### src/rtl/seg7_pkg.sv
// Shared constants and types for the register-tap seven-segment display.
// Segment patterns are active-low {g,f,e,d,c,b,a}.
package seg7_pkg;

    typedef logic [6:0] seg_t;
    typedef logic [2:0] digit_idx_t;

    localparam seg_t SEG_HEX_0 = 7'h40;
    localparam seg_t SEG_HEX_1 = 7'h79;
    localparam seg_t SEG_HEX_2 = 7'h24;
    localparam seg_t SEG_HEX_3 = 7'h30;
    localparam seg_t SEG_HEX_4 = 7'h19;
    localparam seg_t SEG_HEX_5 = 7'h12;
    localparam seg_t SEG_HEX_6 = 7'h02;
    localparam seg_t SEG_HEX_7 = 7'h78;
    localparam seg_t SEG_HEX_8 = 7'h00;
    localparam seg_t SEG_HEX_9 = 7'h10;
    localparam seg_t SEG_HEX_A = 7'h08;
    localparam seg_t SEG_HEX_B = 7'h03;
    localparam seg_t SEG_HEX_C = 7'h46;
    localparam seg_t SEG_HEX_D = 7'h21;
    localparam seg_t SEG_HEX_E = 7'h06;
    localparam seg_t SEG_HEX_F = 7'h0E;

    localparam seg_t        SEG_BLANK  = 7'h7F;
    localparam logic [7:0]  AN_OFF     = 8'hFF;
    localparam int unsigned NUM_DIGITS = 32'd8;

    // Active-low one-hot anode pattern for a digit slot.
    function automatic logic [7:0] digit_anode(input digit_idx_t idx);
        return ~(8'b0000_0001 << idx);
    endfunction

endpackage

### src/rtl/hex_to_seg7.sv
// Purely combinational nibble to active-low seven-segment hex encoder.
module hex_to_seg7
    import seg7_pkg::*;
(
    input  logic [3:0] nibble,
    output seg_t       seg
);

    // Hex glyph lookup.
    always_comb begin
        seg = SEG_BLANK;
        case (nibble)
            4'h0:    seg = SEG_HEX_0;
            4'h1:    seg = SEG_HEX_1;
            4'h2:    seg = SEG_HEX_2;
            4'h3:    seg = SEG_HEX_3;
            4'h4:    seg = SEG_HEX_4;
            4'h5:    seg = SEG_HEX_5;
            4'h6:    seg = SEG_HEX_6;
            4'h7:    seg = SEG_HEX_7;
            4'h8:    seg = SEG_HEX_8;
            4'h9:    seg = SEG_HEX_9;
            4'hA:    seg = SEG_HEX_A;
            4'hB:    seg = SEG_HEX_B;
            4'hC:    seg = SEG_HEX_C;
            4'hD:    seg = SEG_HEX_D;
            4'hE:    seg = SEG_HEX_E;
            4'hF:    seg = SEG_HEX_F;
            default: seg = SEG_BLANK;
        endcase
    end

endmodule

### src/rtl/seg7_reg_display.sv
// Multiplexed 8-digit hex display of the CPU v0/v1 taps with a frame-aligned
// snapshot, freeze, leading-zero blanking and a change pulse.
module seg7_reg_display
    import seg7_pkg::*;
#(
    parameter int unsigned REFRESH_DIV = 32'd100000,
    parameter int unsigned SYNC_STAGES = 32'd2
) (
    input  logic        Clk,
    input  logic        Reset,
    input  logic [31:0] v0_In,
    input  logic [31:0] v1_In,
    input  logic        Sel,
    input  logic        Freeze,
    input  logic        Blank_En,
    output logic [7:0]  An,
    output logic [6:0]  Seg,
    output logic        Dp,
    output logic        Update_Pulse
);

    localparam int unsigned      PRE_W       = $clog2(REFRESH_DIV);
    localparam logic [PRE_W-1:0] PRE_LAST    = PRE_W'(REFRESH_DIV - 32'd1);
    localparam digit_idx_t       DIGIT_LAST  = digit_idx_t'(NUM_DIGITS - 32'd1);

    // Each stage carries {blank_en, freeze, sel}.
    logic [SYNC_STAGES-1:0][2:0] sw_sync_r;
    logic [PRE_W-1:0]            prescaler_r;
    digit_idx_t                  digit_idx_r;
    logic [31:0]                 snapshot_r;
    logic                        update_r;
    logic [7:0]                  an_r;
    seg_t                        seg_r;
    logic                        dp_r;

    logic                  sel_s;
    logic                  freeze_s;
    logic                  blank_en_s;
    logic                  tc_s;
    logic                  frame_end_s;
    logic [31:0]           next_snap_s;
    logic [3:0]            nibble_s;
    seg_t                  hex_seg_s;
    logic [NUM_DIGITS-1:0] lead_zero_s;
    logic                  blank_s;

    assign sel_s       = sw_sync_r[SYNC_STAGES-1][0];
    assign freeze_s    = sw_sync_r[SYNC_STAGES-1][1];
    assign blank_en_s  = sw_sync_r[SYNC_STAGES-1][2];
    assign tc_s        = (prescaler_r == PRE_LAST);
    assign frame_end_s = tc_s && (digit_idx_r == DIGIT_LAST);
    assign next_snap_s = sel_s ? v1_In : v0_In;
    assign nibble_s    = snapshot_r[{digit_idx_r, 2'b00} +: 4];

    // Switch synchronisers.
    always_ff @(posedge Clk) begin
        if (Reset) begin
            sw_sync_r <= '0;
        end else begin
            sw_sync_r[0] <= {Blank_En, Freeze, Sel};
            for (int unsigned i = 1; i < SYNC_STAGES; i++) begin
                sw_sync_r[i] <= sw_sync_r[i-1];
            end
        end
    end

    // Refresh prescaler and digit scan counter.
    always_ff @(posedge Clk) begin
        if (Reset) begin
            prescaler_r <= '0;
            digit_idx_r <= '0;
        end else if (tc_s) begin
            prescaler_r <= '0;
            digit_idx_r <= digit_idx_r + 3'd1;
        end else begin
            prescaler_r <= prescaler_r + PRE_W'(1'b1);
        end
    end

    // Snapshot only reloads between frames so a frame never mixes two values.
    always_ff @(posedge Clk) begin
        if (Reset) begin
            snapshot_r <= 32'd0;
            update_r   <= 1'b0;
        end else if (frame_end_s && !freeze_s) begin
            snapshot_r <= next_snap_s;
            update_r   <= (next_snap_s != snapshot_r);
        end else begin
            update_r   <= 1'b0;
        end
    end

    // Digit k is a leading zero when every nibble from k upward is zero; digit 0 never is.
    always_comb begin
        lead_zero_s = '0;
        for (int unsigned k = 1; k < NUM_DIGITS; k++) begin
            lead_zero_s[k] = ((snapshot_r >> (4 * k)) == 32'd0);
        end
    end

    // Blank decision for the digit currently being scanned.
    always_comb begin
        blank_s = 1'b0;
        if (blank_en_s) begin
            blank_s = lead_zero_s[digit_idx_r];
        end else begin
            blank_s = 1'b0;
        end
    end

    hex_to_seg7 u_hex_to_seg7 (
        .nibble (nibble_s),
        .seg    (hex_seg_s)
    );

    // Registered display drive.
    always_ff @(posedge Clk) begin
        if (Reset) begin
            an_r  <= AN_OFF;
            seg_r <= SEG_BLANK;
            dp_r  <= 1'b1;
        end else begin
            an_r  <= digit_anode(digit_idx_r);
            seg_r <= blank_s ? SEG_BLANK : hex_seg_s;
            dp_r  <= !((digit_idx_r == DIGIT_LAST) && freeze_s);
        end
    end

    assign An           = an_r;
    assign Seg          = seg_r;
    assign Dp           = dp_r;
    assign Update_Pulse = update_r;

endmodule

### config.mk
export PLATFORM = asap7
export DESIGN_NAME = seg7_reg_display
export DESIGN_NICKNAME = d
export VERILOG_FILES = /design/src/rtl/seg7_pkg.sv /design/src/rtl/hex_to_seg7.sv /design/src/rtl/seg7_reg_display.sv
export SDC_FILE = /design/constraint.sdc
export NUM_CORES = 1
export LEC_CHECK = 0
export ABC_CLOCK_PERIOD_IN_PS = 510
export BUFFER_PORTS_ARGS = -buffer_cell BUFx2_ASAP7_75t_R
export CORE_MARGIN = 3
export CORE_UTILIZATION = 40
export CORNER = TC
export CTS_CLUSTER_DIAMETER = 30
export DETAILED_ROUTE_END_ITERATION = 7
export PLACE_DENSITY = 0.7
export REMOVE_ABC_BUFFERS = 1
export SLEW_MARGIN = 40
export SYNTH_ARGS = -nofsm -noshare
export SYNTH_HDL_FRONTEND = slang
export SYNTH_SLANG_ARGS = --single-unit
export TNS_END_PERCENT = 1
### constraint.sdc
# times in ps, capacitances in fF
create_clock -name Clk -period 510 [get_ports Clk]
set_clock_uncertainty 10 [all_clocks]
set_input_delay 25.5 -clock Clk [delete_from_list [all_inputs] [get_ports Clk]]
set_output_delay 25.5 -clock Clk [all_outputs]
set_load 1 [all_outputs]
[Word-level counts from Yosys, hierarchy flattened]
Memory sizes are Yosys's and may differ from the RTL's. A register that Yosys moved wholly into a read port is not among the register bits.
Index checks and enable logic that the tools add are counted.
Operators by class
  add/subtract/negate cells: 2
  $lt $le $gt $ge: 1
  equality and inequality tests: 3
  shifts and indexed selects: 2
  muxes and demuxes: 4
  bitwise operators: 2
  reduce and logical (&&, ||, !) cells: 15
Operators with widths (number)
  logical NOT 32 bit: 7
  two-way mux 32 bit: 1
  inequality test 32 bit: 1
  indexed part select 32 x 6 -> 4 bit: 1
  adder 17 x 1 -> 17 bit, second input constant: 1
  == test 17 bit, second input constant: 1
  NOT 8 bit: 1
  << shifter 1 x 3 -> 8 bit, first input constant: 1
  OR reduction 2 bit: 3
  < comparator 3 x 4 -> 1 bit, second input constant: 1
  adder 3 x 1 -> 3 bit, second input constant: 1
  binary-select mux 1 bit (select 3 bit): 1
  == test 3 bit, second input constant: 1
  logical AND 1 bit: 3
  logical NOT 1 bit: 2
  two-way mux 1 bit: 2
  NOT 1 bit: 1
Storage, ports and cells
  register bits: 68
  memory bits (read-only): 112
  input port bits: 69
  output and inout bits: 17
  word-level logic and storage cells: 38
  memories kept: 1
Memory list
  (no name shown): words 16, bits a word 7, rd ports 1, clocked after memory_dff 1, wr ports 0, line hex_to_seg7.sv:12  | case (nibble)

[Logic depth before layout (Yosys ltp)]
Gate-level depths: netlist (run 1).
  word-level depth: 5
  depth in mapped cells: 9
  gate-level depth less buffers: 7

[Hierarchy]
A second synthesis (run 1) with hierarchy kept.
Second synthesis, totals
  cells, all modules: 479
  area total of the unflattened synthesis: 60.536 sq um
By module, submodules not included
  seg7_reg_display: instances 1, cells an instance 443, area an instance 57.066 sq um, seq. area each 21.870 sq um
  hex_to_seg7: instances 1, cells an instance 36, area an instance 3.470 sq um, seq. area each 0.000 sq um

[Least setup slack after synthesis (run 1)]
OpenSTA, ideal clock, no wires.
  kind: reg-to-reg
  start: reg prescaler_r[0]
  end: reg prescaler_r[16]
  library setup time: 14.9 ps
  data arrival time: 354.6 ps
  required time: 485.1 ps
  slack: 130.4 ps
  cell stages (with the launch flop): 8
  path buffers: 0
  period minus slack after synthesis: 379.6 ps
  cell sequence: DFFHQNx1 > OR5x1 > OR4x1 > OR4x1 > OR3x1 > OR4x1 > XNOR2x1 > AND2x4
Between the ends
  longest elaborated chain between the ends: 2
  elaborated cells on any way between the ends: 3
  those cells by class: 1 x add/sub; 1 x eq/ne; 1 x reduce/logical
Ends and longest elaborated chain
  start: declaration: line seg7_reg_display.sv:28  | logic [PRE_W-1:0] prescaler_r;
  start signal: assignment: line seg7_reg_display.sv:76  | prescaler_r <= prescaler_r + PRE_W'(1'b1);
  branches (longest 2 deep; another with adder 17 x 1 -> 17 bit)
Several ways; the timed one is not identified.
A chain may end at the register's enable or synchronous reset.

[Final worst setup path (run 1)]
  start: reg prescaler_r[0]
  end: reg snapshot_r[14]
Between the ends
  longest elaborated chain between the ends: 3
Ends and longest elaborated chain
  == test 17 bit: line seg7_reg_display.sv:50  | assign tc_s = (prescaler_r == PRE_LAST);
  logical AND 1 bit: line seg7_reg_display.sv:51  | assign frame_end_s = tc_s && (digit_idx_r == DIGIT_LAST);
  logical AND 1 bit: line seg7_reg_display.sv:85  | end else if (frame_end_s && !freeze_s) begin
  end signal: assignment: line seg7_reg_display.sv:86  | snapshot_r <= next_snap_s;
  end: declaration: line seg7_reg_display.sv:30  | logic [31:0] snapshot_r;
Every way passes these cells.

==> results of run 1 <==
==> critical path: stages (launching register included) <==
cell and delay, ps:
DFFHQNx1 70, OR5x1 66, INVx1 16, AND4x1 46, NAND2x1 17, OR3x1 34
BUFx6f 31, NAND2x1 33, OA211x2 32
==> power breakdown <==
group          internal [mW]  switching [mW]  leakage (nW)
Clock                 0.0652          0.0643          2.58
Combinational         0.0262          0.0152          48.0
Sequential             0.174         0.00128          16.5
==> state kept, by name, indices dropped and copies added (netlist names) <==
signal,cells
digit_idx_r,3
Update_Pulse,1
Dp,1
freeze_s,1
snapshot_r,32
sw_sync_r,3
sel_s,1
blank_en_s,1
Seg,7
An,8
prescaler_r,17
==> layer usage <==
layer,vias to the layer above,GRT usage
M4,52,0.0393
M5,2,0.0206
M6,0,0
M7,-,0
M1,1827,-
M3,188,0.0822
M2,2248,0.0890
==> how the worst min path moves through the flow <==
stage              from                         end  slack (ps)  cells past startpoint
6_report       Blank_En     sw_sync_r[2]$_SDFF_PP0_           4                      4
5_1_grt        v1_In[8]  snapshot_r[8]$_SDFFE_PP0P_         0.2                      3
4_1_cts        Blank_En     sw_sync_r[2]$_SDFF_PP0_           1                      4
3_5_place_dp        Sel     sw_sync_r[0]$_SDFF_PP0_          39                      2
3_3_place_gp        Sel     sw_sync_r[0]$_SDFF_PP0_          39                      2
2_1_floorplan     Reset       blank_en_s$_SDFF_PP0_          11                      1
==> Yosys cell counts <==
cell / number
NAND2x1: 63
NOR2x1: 10
INVx1: 46
XOR2x2: 18
OAI21x1: 3
OR5x1: 1
AND3x1: 18
AOI21x1: 4
OA21x2: 8
OR3x1: 12
AO221x1: 5
AND4x1: 12
AND5x1: 8
BUFx2: 30
XNOR2x2: 20
OA211x2: 45
OR4x1: 10
AO21x1: 44
AND2x2: 45
XNOR2x1: 1
OR2x2: 6
DFFHQNx1: 75
OA222x2: 1
NOR3x1: 1
AND2x4: 1
==> timing repair <==
action                                 4_1_cts  5_1_grt
resized for setup                            0        0
endpoints found under the hold margin        8        1
hold buffers                                11        1
==> per-stage QoR <==
stage          cell area (um^2)  utilization  total power [mW]  instances  hold slack, ps
3_3_place_gp               68.1        0.466             0.222        635            38.6
4_1_cts                    71.2        0.487             0.348        664            1.23
3_5_place_dp               68.4        0.468             0.223        637            38.8
5_1_grt                    71.3        0.487             0.355        665           0.175
2_1_floorplan              58.9            -             0.209        457            11.0
6_report                   71.3        0.487             0.346        665            3.58
==> cell type report <==
| class | instances | area [um^2] | area share |
|---|---|---|---|
| Timing Repair Buffer | 104 | 7.83 | 0.110 |
| Clock inverter | 4 | 0.350 | 0.00491 |
| Inverter | 46 | 2.03 | 0.0284 |
| Tap cell | 88 | 2.57 | 0.0360 |
| Multi-Input combinational cell | 336 | 35.0 | 0.491 |
| Clock buffer | 12 | 1.63 | 0.0229 |
| Sequential cell | 75 | 21.9 | 0.307 |
==> kinds of logic (layout without fill, tap and decap cells) <==
family,after synthesis,count (layout)
xor gates and xnor gates,39,39
AOI/OAI and AO/OA,110,110
buffers and inverters,76,166
and+or+nand+nor,187,187
DFF,75,75
==> reports/qor.csv, run 1 <==
stage;metric;value;unit
setup_path;r2r_start;prescaler_r[0]$_SDFF_PP0_;
timing;hold_viol;0;
global_route;grt_max_degree;66;
synth;synth_fa_ha_area_frac;0;
timing;fmaxAchievable;2.40;GHz
synth;synth_area_leaders;DFFHQNx1 (36%), NAND2x1 (9.0%), OA211x2 (8.6%), AND2x2 (6.4%), AO21x1 (6.3%);
timing;period_share;0.817;
synth;yosysSeqAreaShare;0.358;
cts;postCtsSetupBuffers;0;
routing;via_count;4317;
timing;worst_pin_slew;171;ps
timing;fin_setup_tns;0;ps
cts;clockRootBuffer;BUFx4;
die;io_pins;86;
status;status;complete, no violations;
cts;clock_latency;64;ps
routing;remaining_drc_errors;0;
synth;netlist-cell-type-count;25;
run;maxCapViolations;0;
synth;synth_area_per_cell;0.125;um^2
setup_path;critical_path_class;reg -> reg;
cts;cts_buffers;9;
layout;layout_common_cells;BUFx2 (98), DFFHQNx1 (75), NAND2x1 (63);
routing;drt_iter0_drc;111;
synth;synth_top_area_frac;0.358;
synth;synth_compound_gate_area_share;0.191;
routing;dr_wl_m4;182;um
routing;drt-m2-wl;482;um
setup_path;worst-r2r-setup-slack;94;ps
setup_path;reg2reg_depth;8;
setup_path;worst_setup_path_end_kind;flop;
die;initial_utilization;0.417;
timing;period_minus_slack;416;ps
routing;wl_m3;565;um
power_and_ir_drop;leakage;67.1;nW
cts;cts_tree;done;
synth;synth_top_area_cell;DFFHQNx1;
layout;drive_gt1_frac;0.459;
die;coreArea;146;um^2
setup_path;worstPathArrival;459;ps
layout;fillers;759;
cts;clk_path_buf_depth;2;
place;port_buffers;85;
synth;yosysWarnings;1;
layout;area_growth;16.7;%
setup_path;path_max_fanout;65;
routing;postRouteAntennaNets;0;
timing;rsz0062_at_grt;no;
timing;setup_violations;0;
place;gp_congestion;0.539;
global_route;grt_overflow;0;
timing;worst_slack;93.5;ps
global_route;grtUsageTotal;0.0467;
layout;nets;641;
die;die_h;18.4;um
synth;synth_xor_area_frac;0.103;
synth;syn_area;61.0;um^2
synth;synth_comb_area_leader;simple AND/OR/NAND/NOR gates;
synth;ys_seq_elements;75;
die;die_x;18.4;um
layout;antenna_cells;0;
setup_path;worstSetupEndpoint;snapshot_r[14]$_SDFFE_PP0P_;
routing;firstDrtPassIters;4;
timing;slew_headroom;0.467;
routing;wl_per_cell;1.97;um
setup_path;worstReg2RegEnd;snapshot_r[14]$_SDFFE_PP0P_;
timing;drv_slew;0;
layout;final_common_cell;BUFx2;
setup_path;cp-startpoint;prescaler_r[0]$_SDFF_PP0_;
die;dieArea;337;um^2
global_route;grt_pass1_wl;2.05;mm
synth;synth_cells;487;
setup_path;cp-start-kind;flop;
min_path;min-delay-path-class;in -> reg;
cts;clock-sinks;75;
cts;clkTransAtPathRegs;25;ps
power_and_ir_drop;powerDensity;4860;nW/um^2
routing;vias_per_cell;6.49;
cts;ctsHtreeMaxLevel;3;
die;rows;44;
power_and_ir_drop;ir_drop;1.64;mV
place;place_ws;111;ps
synth;synth-simple-area-share;0.280;
place;hpwlAfterDp;1.05;mm
setup_path;critPathRequiredTime;552;ps
routing;drt-total-wl;1.31;mm
global_route;grt_pass1_vias;4232;
Note: power is estimated with default switching activity, not from simulation.
==> run 2: changes to the inputs <==
--- a/config.mk
+++ b/config.mk
@@ -5,14 +5,15 @@
 export SDC_FILE = /design/constraint.sdc
 export NUM_CORES = 1
 export LEC_CHECK = 0
-export ABC_CLOCK_PERIOD_IN_PS = 510
+export ABC_AREA = 1
+export ABC_CLOCK_PERIOD_IN_PS = 420
 export BUFFER_PORTS_ARGS = -buffer_cell BUFx2_ASAP7_75t_R
 export CORE_MARGIN = 3
 export CORE_UTILIZATION = 40
 export CORNER = TC
 export CTS_CLUSTER_DIAMETER = 30
 export DETAILED_ROUTE_END_ITERATION = 7
-export PLACE_DENSITY = 0.7
+export PLACE_DENSITY = 0.68
 export REMOVE_ABC_BUFFERS = 1
 export SLEW_MARGIN = 40
 export SYNTH_ARGS = -nofsm -noshare
==> constraint.sdc (replaced) <==
# times in ps, capacitances in fF
create_clock -name Clk -period 420 [get_ports Clk]
set_clock_uncertainty 10 [all_clocks]
set_input_delay 21 -clock Clk [delete_from_list [all_inputs] [get_ports Clk]]
set_output_delay 21 -clock Clk [all_outputs]
set_load 1 [all_outputs]
==> run 2 against run 1 <==
Net effect: die area grew 27%; combinational power grew 84%; register-to-register slack lost 22 ps; total power grew 29%; utilization shrank 0.80 points; final cell count grew 46%; sequential cell count is the same; maximum frequency grew 19%; global-route usage grew 0.46 points; first-iteration DRC count grew 20%; worst hold slack lost 2.2 ps.
==> reports/qor.csv, run 2 <==
stage;metric;value;unit;change
status;status;complete, no violations;;
routing;postRouteAntennaNets;0;;unchanged
synth;synth_comb_area_leader;simple AND/OR/NAND/NOR gates;;
timing;fin_setup_tns;0;ps;unchanged
place;gp_congestion;0.551;;+2.2%
cts;cts_tree;done;;
setup_path;critPathSlowestCell;DFFHQNx2;;
timing;rsz0062_at_grt;no;;
layout;area_growth;16.6;%;about the same
routing;remaining_drc_errors;0;;unchanged
cts;hold_buffers;63;;+52
timing;period_minus_slack;349;ps;-67.9 ps
setup_path;path_buf_inv;2;;unchanged
timing;hold_slack;1.38;ps;-2.20 ps
min_path;min-delay-path-class;in -> reg;;
synth;yosysMostFrequentCell;NAND2x1;;
routing;firstDrtPassIters;4;;unchanged
power_and_ir_drop;finalPower;0.447;mW;+29%
die;die_x;20.7;um;+13%
synth;synth_xor_area_frac;0.0634;;-0.0393
synth;synth_area_leaders;DFFHQNx1 (25%), NAND2x1 (14%), AOI21x1 (11%), NOR2x1 (8.4%), OAI21x1 (8.3%);;
setup_path;cp-start-kind;flop;;
cts;clk_path_buf_depth;2;;unchanged
layout;nets;931;;+45%
place;hpwlAfterDp;1.39;mm;+32%
routing;drt-total-wl;1.82;mm;+39%
global_route;grt_overflow;0;;unchanged
synth;synth_compound_gate_area_share;0.207;;+0.0168
cts;clock_latency;65;ps;about the same
routing;vias_per_cell;6.15;;-5.2%
power_and_ir_drop;powerDensity;4450;nW/um^2;-8.4%
setup_path;worstPathCellList;BUFx3, NOR2x1, OAI21x1, AOI21x1, NOR2x2, INVx1, NAND2x1, NOR2x1, NOR2x2, NAND2x1;;
layout;final_common_cell;BUFx2;;
synth;netlist-cell-type-count;30;;+20%
cts;cts_buffers;9;;unchanged
layout;drive_gt1_frac;0.295;;-0.164
timing;fmaxAchievable;2.87;GHz;+19%
setup_path;cpPeakStageDelay;90;ps;+20 ps
routing;via_count;5986;;+39%
synth;yosysWarnings;1;;unchanged
die;dieArea;427;um^2;+27%
setup_path;path_max_fanout;13;;-80%
die;io_pins;86;;unchanged
timing;period_share;0.830;;+0.0134
power_and_ir_drop;ir_drop;1.34;mV;-18%
layout;antenna_cells;0;;unchanged
synth;ys_seq_elements;75;;unchanged
setup_path;critPathTopFamily;simple AND/OR/NAND/NOR gates;;
synth;synth_fa_ha_area_frac;0;;unchanged
routing;drt_iter0_drc;133;;+20%
synth;syn_area;86.1;um^2;+41%
timing;drv_slew;0;;unchanged
global_route;grt_max_degree;47;;-29%
synth;synth_cells;723;;+48%
cts;ctsHtreeMaxLevel;3;;unchanged
synth;synthTopCellsByCount;NAND2x1 (139), INVx1 (89), NOR2x1 (83);;
setup_path;worstPathArrival;391;ps;-68 ps
setup_path;worst_setup_path_end_kind;flop;;
layout;utilization;0.479;;-0.00799
synth;synth-main-ff-cell;DFFHQNx1;;
synth;synth-simple-area-share;0.380;;+0.101
timing;setup_violations;0;;unchanged
timing;worst_pin_slew;203;ps;+32.7 ps
cts;clkTransAtPathRegs;24;ps;about the same
cts;clock-sinks;75;;unchanged
cts;ctsResizeCount;0;;unchanged
die;die_h;20.7;um;+13%
synth;yosysSeqAreaShare;0.254;;-0.104
setup_path;critPathRequiredTime;462;ps;-90 ps
power_and_ir_drop;leakage;87.5;nW;+30%
cts;postCtsSetupBuffers;0;;unchanged
synth;synth_top_area_frac;0.254;;-0.104
synth;synth-async-reset-ratio;0;;unchanged
layout;layout_common_cells;BUFx2 (150), NAND2x1 (139), INVx1 (89);;
run;maxCapViolations;0;;unchanged
die;coreArea;209;um^2;+43%
global_route;grt_pass1_wl;2.86;mm;+40%
global_route;grt_pass1_vias;5608;;+33%
timing;hold_viol;0;;unchanged
routing;wl_per_cell;1.87;um;-5.1%
timing;slew_headroom;0.365;;-0.102
setup_path;critical_path_class;reg -> reg;;
synth;synth_top_area_cell;DFFHQNx1;;
global_route;grtUsageTotal;0.0514;;+0.00465
place;port_buffers;85;;unchanged
layout;largest_register_ffs;32;;unchanged
cts;clockRootBuffer;BUFx4;;
layout;top_register;snapshot_r;;
die;rows;53;;+20%
die;initial_utilization;0.411;;-0.00644
synth;synth_area_per_cell;0.119;um^2;-5.1%
## run 2: cell types whose count changed in the layout (fill, tap and decap cells not counted), sizes merged, moves of 45 or more
cell	change
INV	+47
OA211	-45
OAI21	+58
AOI21	+78
NOR2	+84
BUF	+62
NAND2	+80
## run 2: layout make-up
cell class / instances / area, um^2
flip-flops and latches: 75 / 21.9
inverters: 95 / 4.37
well taps: 106 / 3.09
multi-input cells: 517 / 56.0
repair buffers: 164 / 13.0
clock inverters: 2 / 0.146
fillers: 1139 / 109
clock buffers: 14 / 1.82
## run 2: cell families after synthesis
kind of cell,Yosys count
DFF,75
xor gates and xnor gates,34
buffers and inverters,131
AOI/OAI and AO/OA,155
and+or+nand+nor,328
## run 2: final timing paths
path	from	slack, ps	depth (start not counted)	end
setup / recovery	digit_idx_r[0]$_SDFFE_PP0P_	71	10	Seg[0]$_SDFF_PP1_
hold / removal	v1_In[10]	1	5	snapshot_r[10]$_SDFFE_PP0P_
setup reg to reg	digit_idx_r[0]$_SDFFE_PP0P_	71	10	Seg[0]$_SDFF_PP1_
hold reg to reg	sw_sync_r[0]$_SDFF_PP0_	36	1	sel_s$_SDFF_PP0_
## run 2: metrics by stage
stage / instances / instance area [um^2] / setup slack [ps]
6_report: 973 / 100 / 71.4
5_1_grt: 973 / 100 / 57.7
4_1_cts: 969 / 99.6 / 73.9
3_5_place_dp: 890 / 93.0 / 72.8
3_3_place_gp: 890 / 93.0 / 75.2
2_1_floorplan: 687 / 82.3 / -164
## run 2: worst register-to-register path, stage delays in order (launching register included)
cell,delay (ps)
DFFHQNx2,90
BUFx3,52
NOR2x1,22
OAI21x1,12
AOI21x1,22
NOR2x2,29
INVx1,30
NAND2x1,19
NOR2x1,19
NOR2x2,14
NAND2x1,17
## run 2: where the power goes
group,total (mW),internal [mW],switching (mW)
combinational,0.0762,0.0391,0.0370
sequential,0.213,0.212,0.00122
clock,0.158,0.0813,0.0762
## run 2: layer usage
metal | wire, um | global-route usage | share of wire | vias to the layer above
M7 | 0 | 0 | 0 | -
M6 | 0 | 0 | 0 | 0
M5 | 110 | 0.0234 | 0.061 | 4
M4 | 185 | 0.0241 | 0.10 | 66
M3 | 780 | 0.0900 | 0.43 | 248
M2 | 742 | 0.115 | 0.41 | 3112
M1 | - | - | - | 2556
==> run 3: changes to the inputs <==
--- a/config.mk
+++ b/config.mk
@@ -6,7 +6,7 @@
 export NUM_CORES = 1
 export LEC_CHECK = 0
 export ABC_AREA = 1
-export ABC_CLOCK_PERIOD_IN_PS = 420
+export ABC_CLOCK_PERIOD_IN_PS = 365
 export BUFFER_PORTS_ARGS = -buffer_cell BUFx2_ASAP7_75t_R
 export CORE_MARGIN = 3
 export CORE_UTILIZATION = 40
==> constraint.sdc (replaced) <==
# times in ps, capacitances in fF
create_clock -name Clk -period 365 [get_ports Clk]
set_clock_uncertainty 10 [all_clocks]
set_input_delay 18.25 -clock Clk [delete_from_list [all_inputs] [get_ports Clk]]
set_output_delay 18.25 -clock Clk [all_outputs]
set_load 1 [all_outputs]
==> run 3 against run 2 <==
Net effect: worst hold slack gained 5.3 ps; sequential share of layout area shrank 0.20 points; utilization grew 0.45 points; largest power group unchanged; largest cell class unchanged; die area is the same; global-route usage is essentially flat; wire length is the same; register-to-register slack lost 39 ps; non-clock buffer count grew 5.
==> reports/qor.csv, run 3 (synthesis results as in run 2) <==
stage;metric;value;unit;change
status;status;complete, no violations;;
layout;antenna_cells;0;;unchanged
routing;drt-total-wl;1.82;mm;unchanged
global_route;grt_pass1_vias;5648;;+0.71%
global_route;grt_pass1_wl;2.86;mm;-0.10%
layout;drive_gt1_frac;0.299;;+0.00404
power_and_ir_drop;ir_drop;1.76;mV;+32%
layout;largest_register_ffs;32;;unchanged
routing;via_count;5982;;-0.067%
die;coreArea;209;um^2;unchanged
min_path;min_from;v1_In[25];;
global_route;grt_overflow;0;;unchanged
layout;top_register;snapshot_r;;
setup_path;worst_setup_path_end_kind;flop;;
die;die_h;20.7;um;unchanged
setup_path;path_max_fanout;32;;+19
timing;worst_pin_slew;166;ps;-36.8 ps
die;io_pins;86;;unchanged
setup_path;critPathRequiredTime;407;ps;-55 ps
global_route;grtUsageTotal;0.0512;;-0.000119
layout;final_common_cell;BUFx2;;
setup_path;cpPeakStageDelay;61;ps;-30 ps
setup_path;path_buf_inv;2;;unchanged
timing;drv_slew;0;;unchanged
timing;setup_violations;0;;unchanged
min_path;min-delay-path-class;in -> reg;;
place;placed_cell_area;93.2;um^2;+0.22%
setup_path;cpMostUsedCell;NOR2x2;;
setup_path;worstPathCellList;BUFx3, NOR2x2, NAND2x1, NOR2x2, INVx3, OAI21x1, AOI21x1;;
routing;vias_per_cell;6.12;;-0.58%
die;rows;53;;unchanged
die;initial_utilization;0.411;;unchanged
place;gp_congestion;0.547;;-0.76%
place;dp.cells;891;;+0.11%
routing;drt_iter0_drc;97;;-27%
setup_path;cp-start-kind;flop;;
layout;area_growth;17.7;%;
routing;wl_per_cell;1.86;um;-0.51%
power_and_ir_drop;leakage;89.2;nW;+2.0%
setup_path;worstPathArrival;375;ps;-16 ps
routing;remaining_drc_errors;0;;unchanged
timing;fmaxAchievable;3.01;GHz;+4.8%
setup_path;critPathSlowestCell;DFFHQNx1;;
timing;rsz0062_at_grt;no;;
die;die_x;20.7;um;unchanged
setup_path;critical_path_class;reg -> reg;;
cts;cts_tree;done;;
place;hpwlAfterDp;1.39;mm;-0.24%
cts;postCtsSetupBuffers;0;;unchanged
cts;clockRootBuffer;BUFx4;;
timing;hold_viol;0;;unchanged
layout;fillers;1129;;-0.88%
cts;clock_latency;67;ps;+2 ps
setup_path;critPathTopFamily;buffers and inverters;;
cts;ctsHtreeMaxLevel;3;;unchanged
cts;cts_buffers;9;;unchanged
run;maxCapViolations;0;;unchanged
layout;layout_common_cells;BUFx2 (154), NAND2x1 (139), INVx1 (89);;
layout;stdcell_count;978;;+0.51%
routing;firstDrtPassIters;4;;unchanged
cts;clock-sinks;75;;unchanged
setup_path;r2r_start;digit_idx_r[1]$_SDFFE_PP0P_;;
global_route;grt_max_degree;47;;unchanged
cts;clkTransAtPathRegs;28;ps;+4 ps
power_and_ir_drop;powerDensity;5420;nW/um^2;+22%
cts;clk_path_buf_depth;2;;unchanged
routing;postRouteAntennaNets;0;;unchanged
place;port_buffers;85;;unchanged
layout;fin_area;101;um^2;+0.93%
timing;period_minus_slack;333;ps;-15.9 ps
layout;nets;936;;+0.54%
die;dieArea;427;um^2;unchanged
timing;slew_headroom;0.480;;+0.115
setup_path;cp-startpoint;digit_idx_r[1]$_SDFFE_PP0P_;;
timing;hold_slack;6.67;ps;+5.29 ps
timing;period_share;0.912;;+0.0816
power_and_ir_drop;finalPower;0.549;mW;+23%
## run 3: final cells by class
cell class | count | area (um^2) | share of cell area
sequential | 75 | 21.9 | 0.216
inverter | 95 | 4.37 | 0.0432
tap | 106 | 3.09 | 0.0305
clock inverter | 4 | 0.408 | 0.00403
multi-input combinational | 517 | 56.0 | 0.553
timing repair buffer | 169 | 13.5 | 0.133
clock buffer | 12 | 2.00 | 0.0197
## run 3: tightest hold or removal path, stage by stage
cell and delay, ps:
BUFx2 15, NAND2x1 11, NAND2x1 10, BUFx2 19, NAND3x1 16, AOI21x1 10
## run 3: per-stage QoR
step / setup WS [ps] / setup TNS, ps / util
after floorplan: -219 / -8831 / -
after global placement: 45.6 / 0 / 0.445
after detailed placement: 45.7 / 0 / 0.445
after CTS: 42.2 / 0 / 0.480
after global routing: 21.9 / 0 / 0.484
final: 32.3 / 0 / 0.484
## run 3: repair_timing
| item | CTS | global route |
|---|---|---|
| hold buffers | 68 | 1 |
| hold endpoints to repair | 33 | 7 |
| gates resized for setup | 0 | 0 |
## run 3: layer usage
metal / up-vias / part of all wire / global-route usage / routed length, um
M1: 2566 / - / - / -
M2: 3119 / 0.41 / 0.113 / 738
M3: 227 / 0.44 / 0.0913 / 802
M4: 66 / 0.099 / 0.0244 / 180
M5: 4 / 0.054 / 0.0230 / 98
M6: 0 / 0 / 0 / 0
M7: - / 0 / 0 / 0
## run 3: report_power, final
group | switching (mW) | leakage, nW | internal, mW
Clock | 0.0983 | 3.33 | 0.117
Combinational | 0.0427 | 69.3 | 0.0455
Sequential | 0.00146 | 16.6 | 0.244
Total | 0.143 | 89.2 | 0.406
## run 3: path summary, 6_finish.rpt
kind,slack (ps),endpoint,cells after the start
worst max-delay path,32,snapshot_r[8]$_SDFFE_PP0P_,7
worst min-delay path,7,snapshot_r[25]$_SDFFE_PP0P_,6
worst max register to register,32,snapshot_r[8]$_SDFFE_PP0P_,7
worst min register to register,37,sel_s$_SDFF_PP0_,1
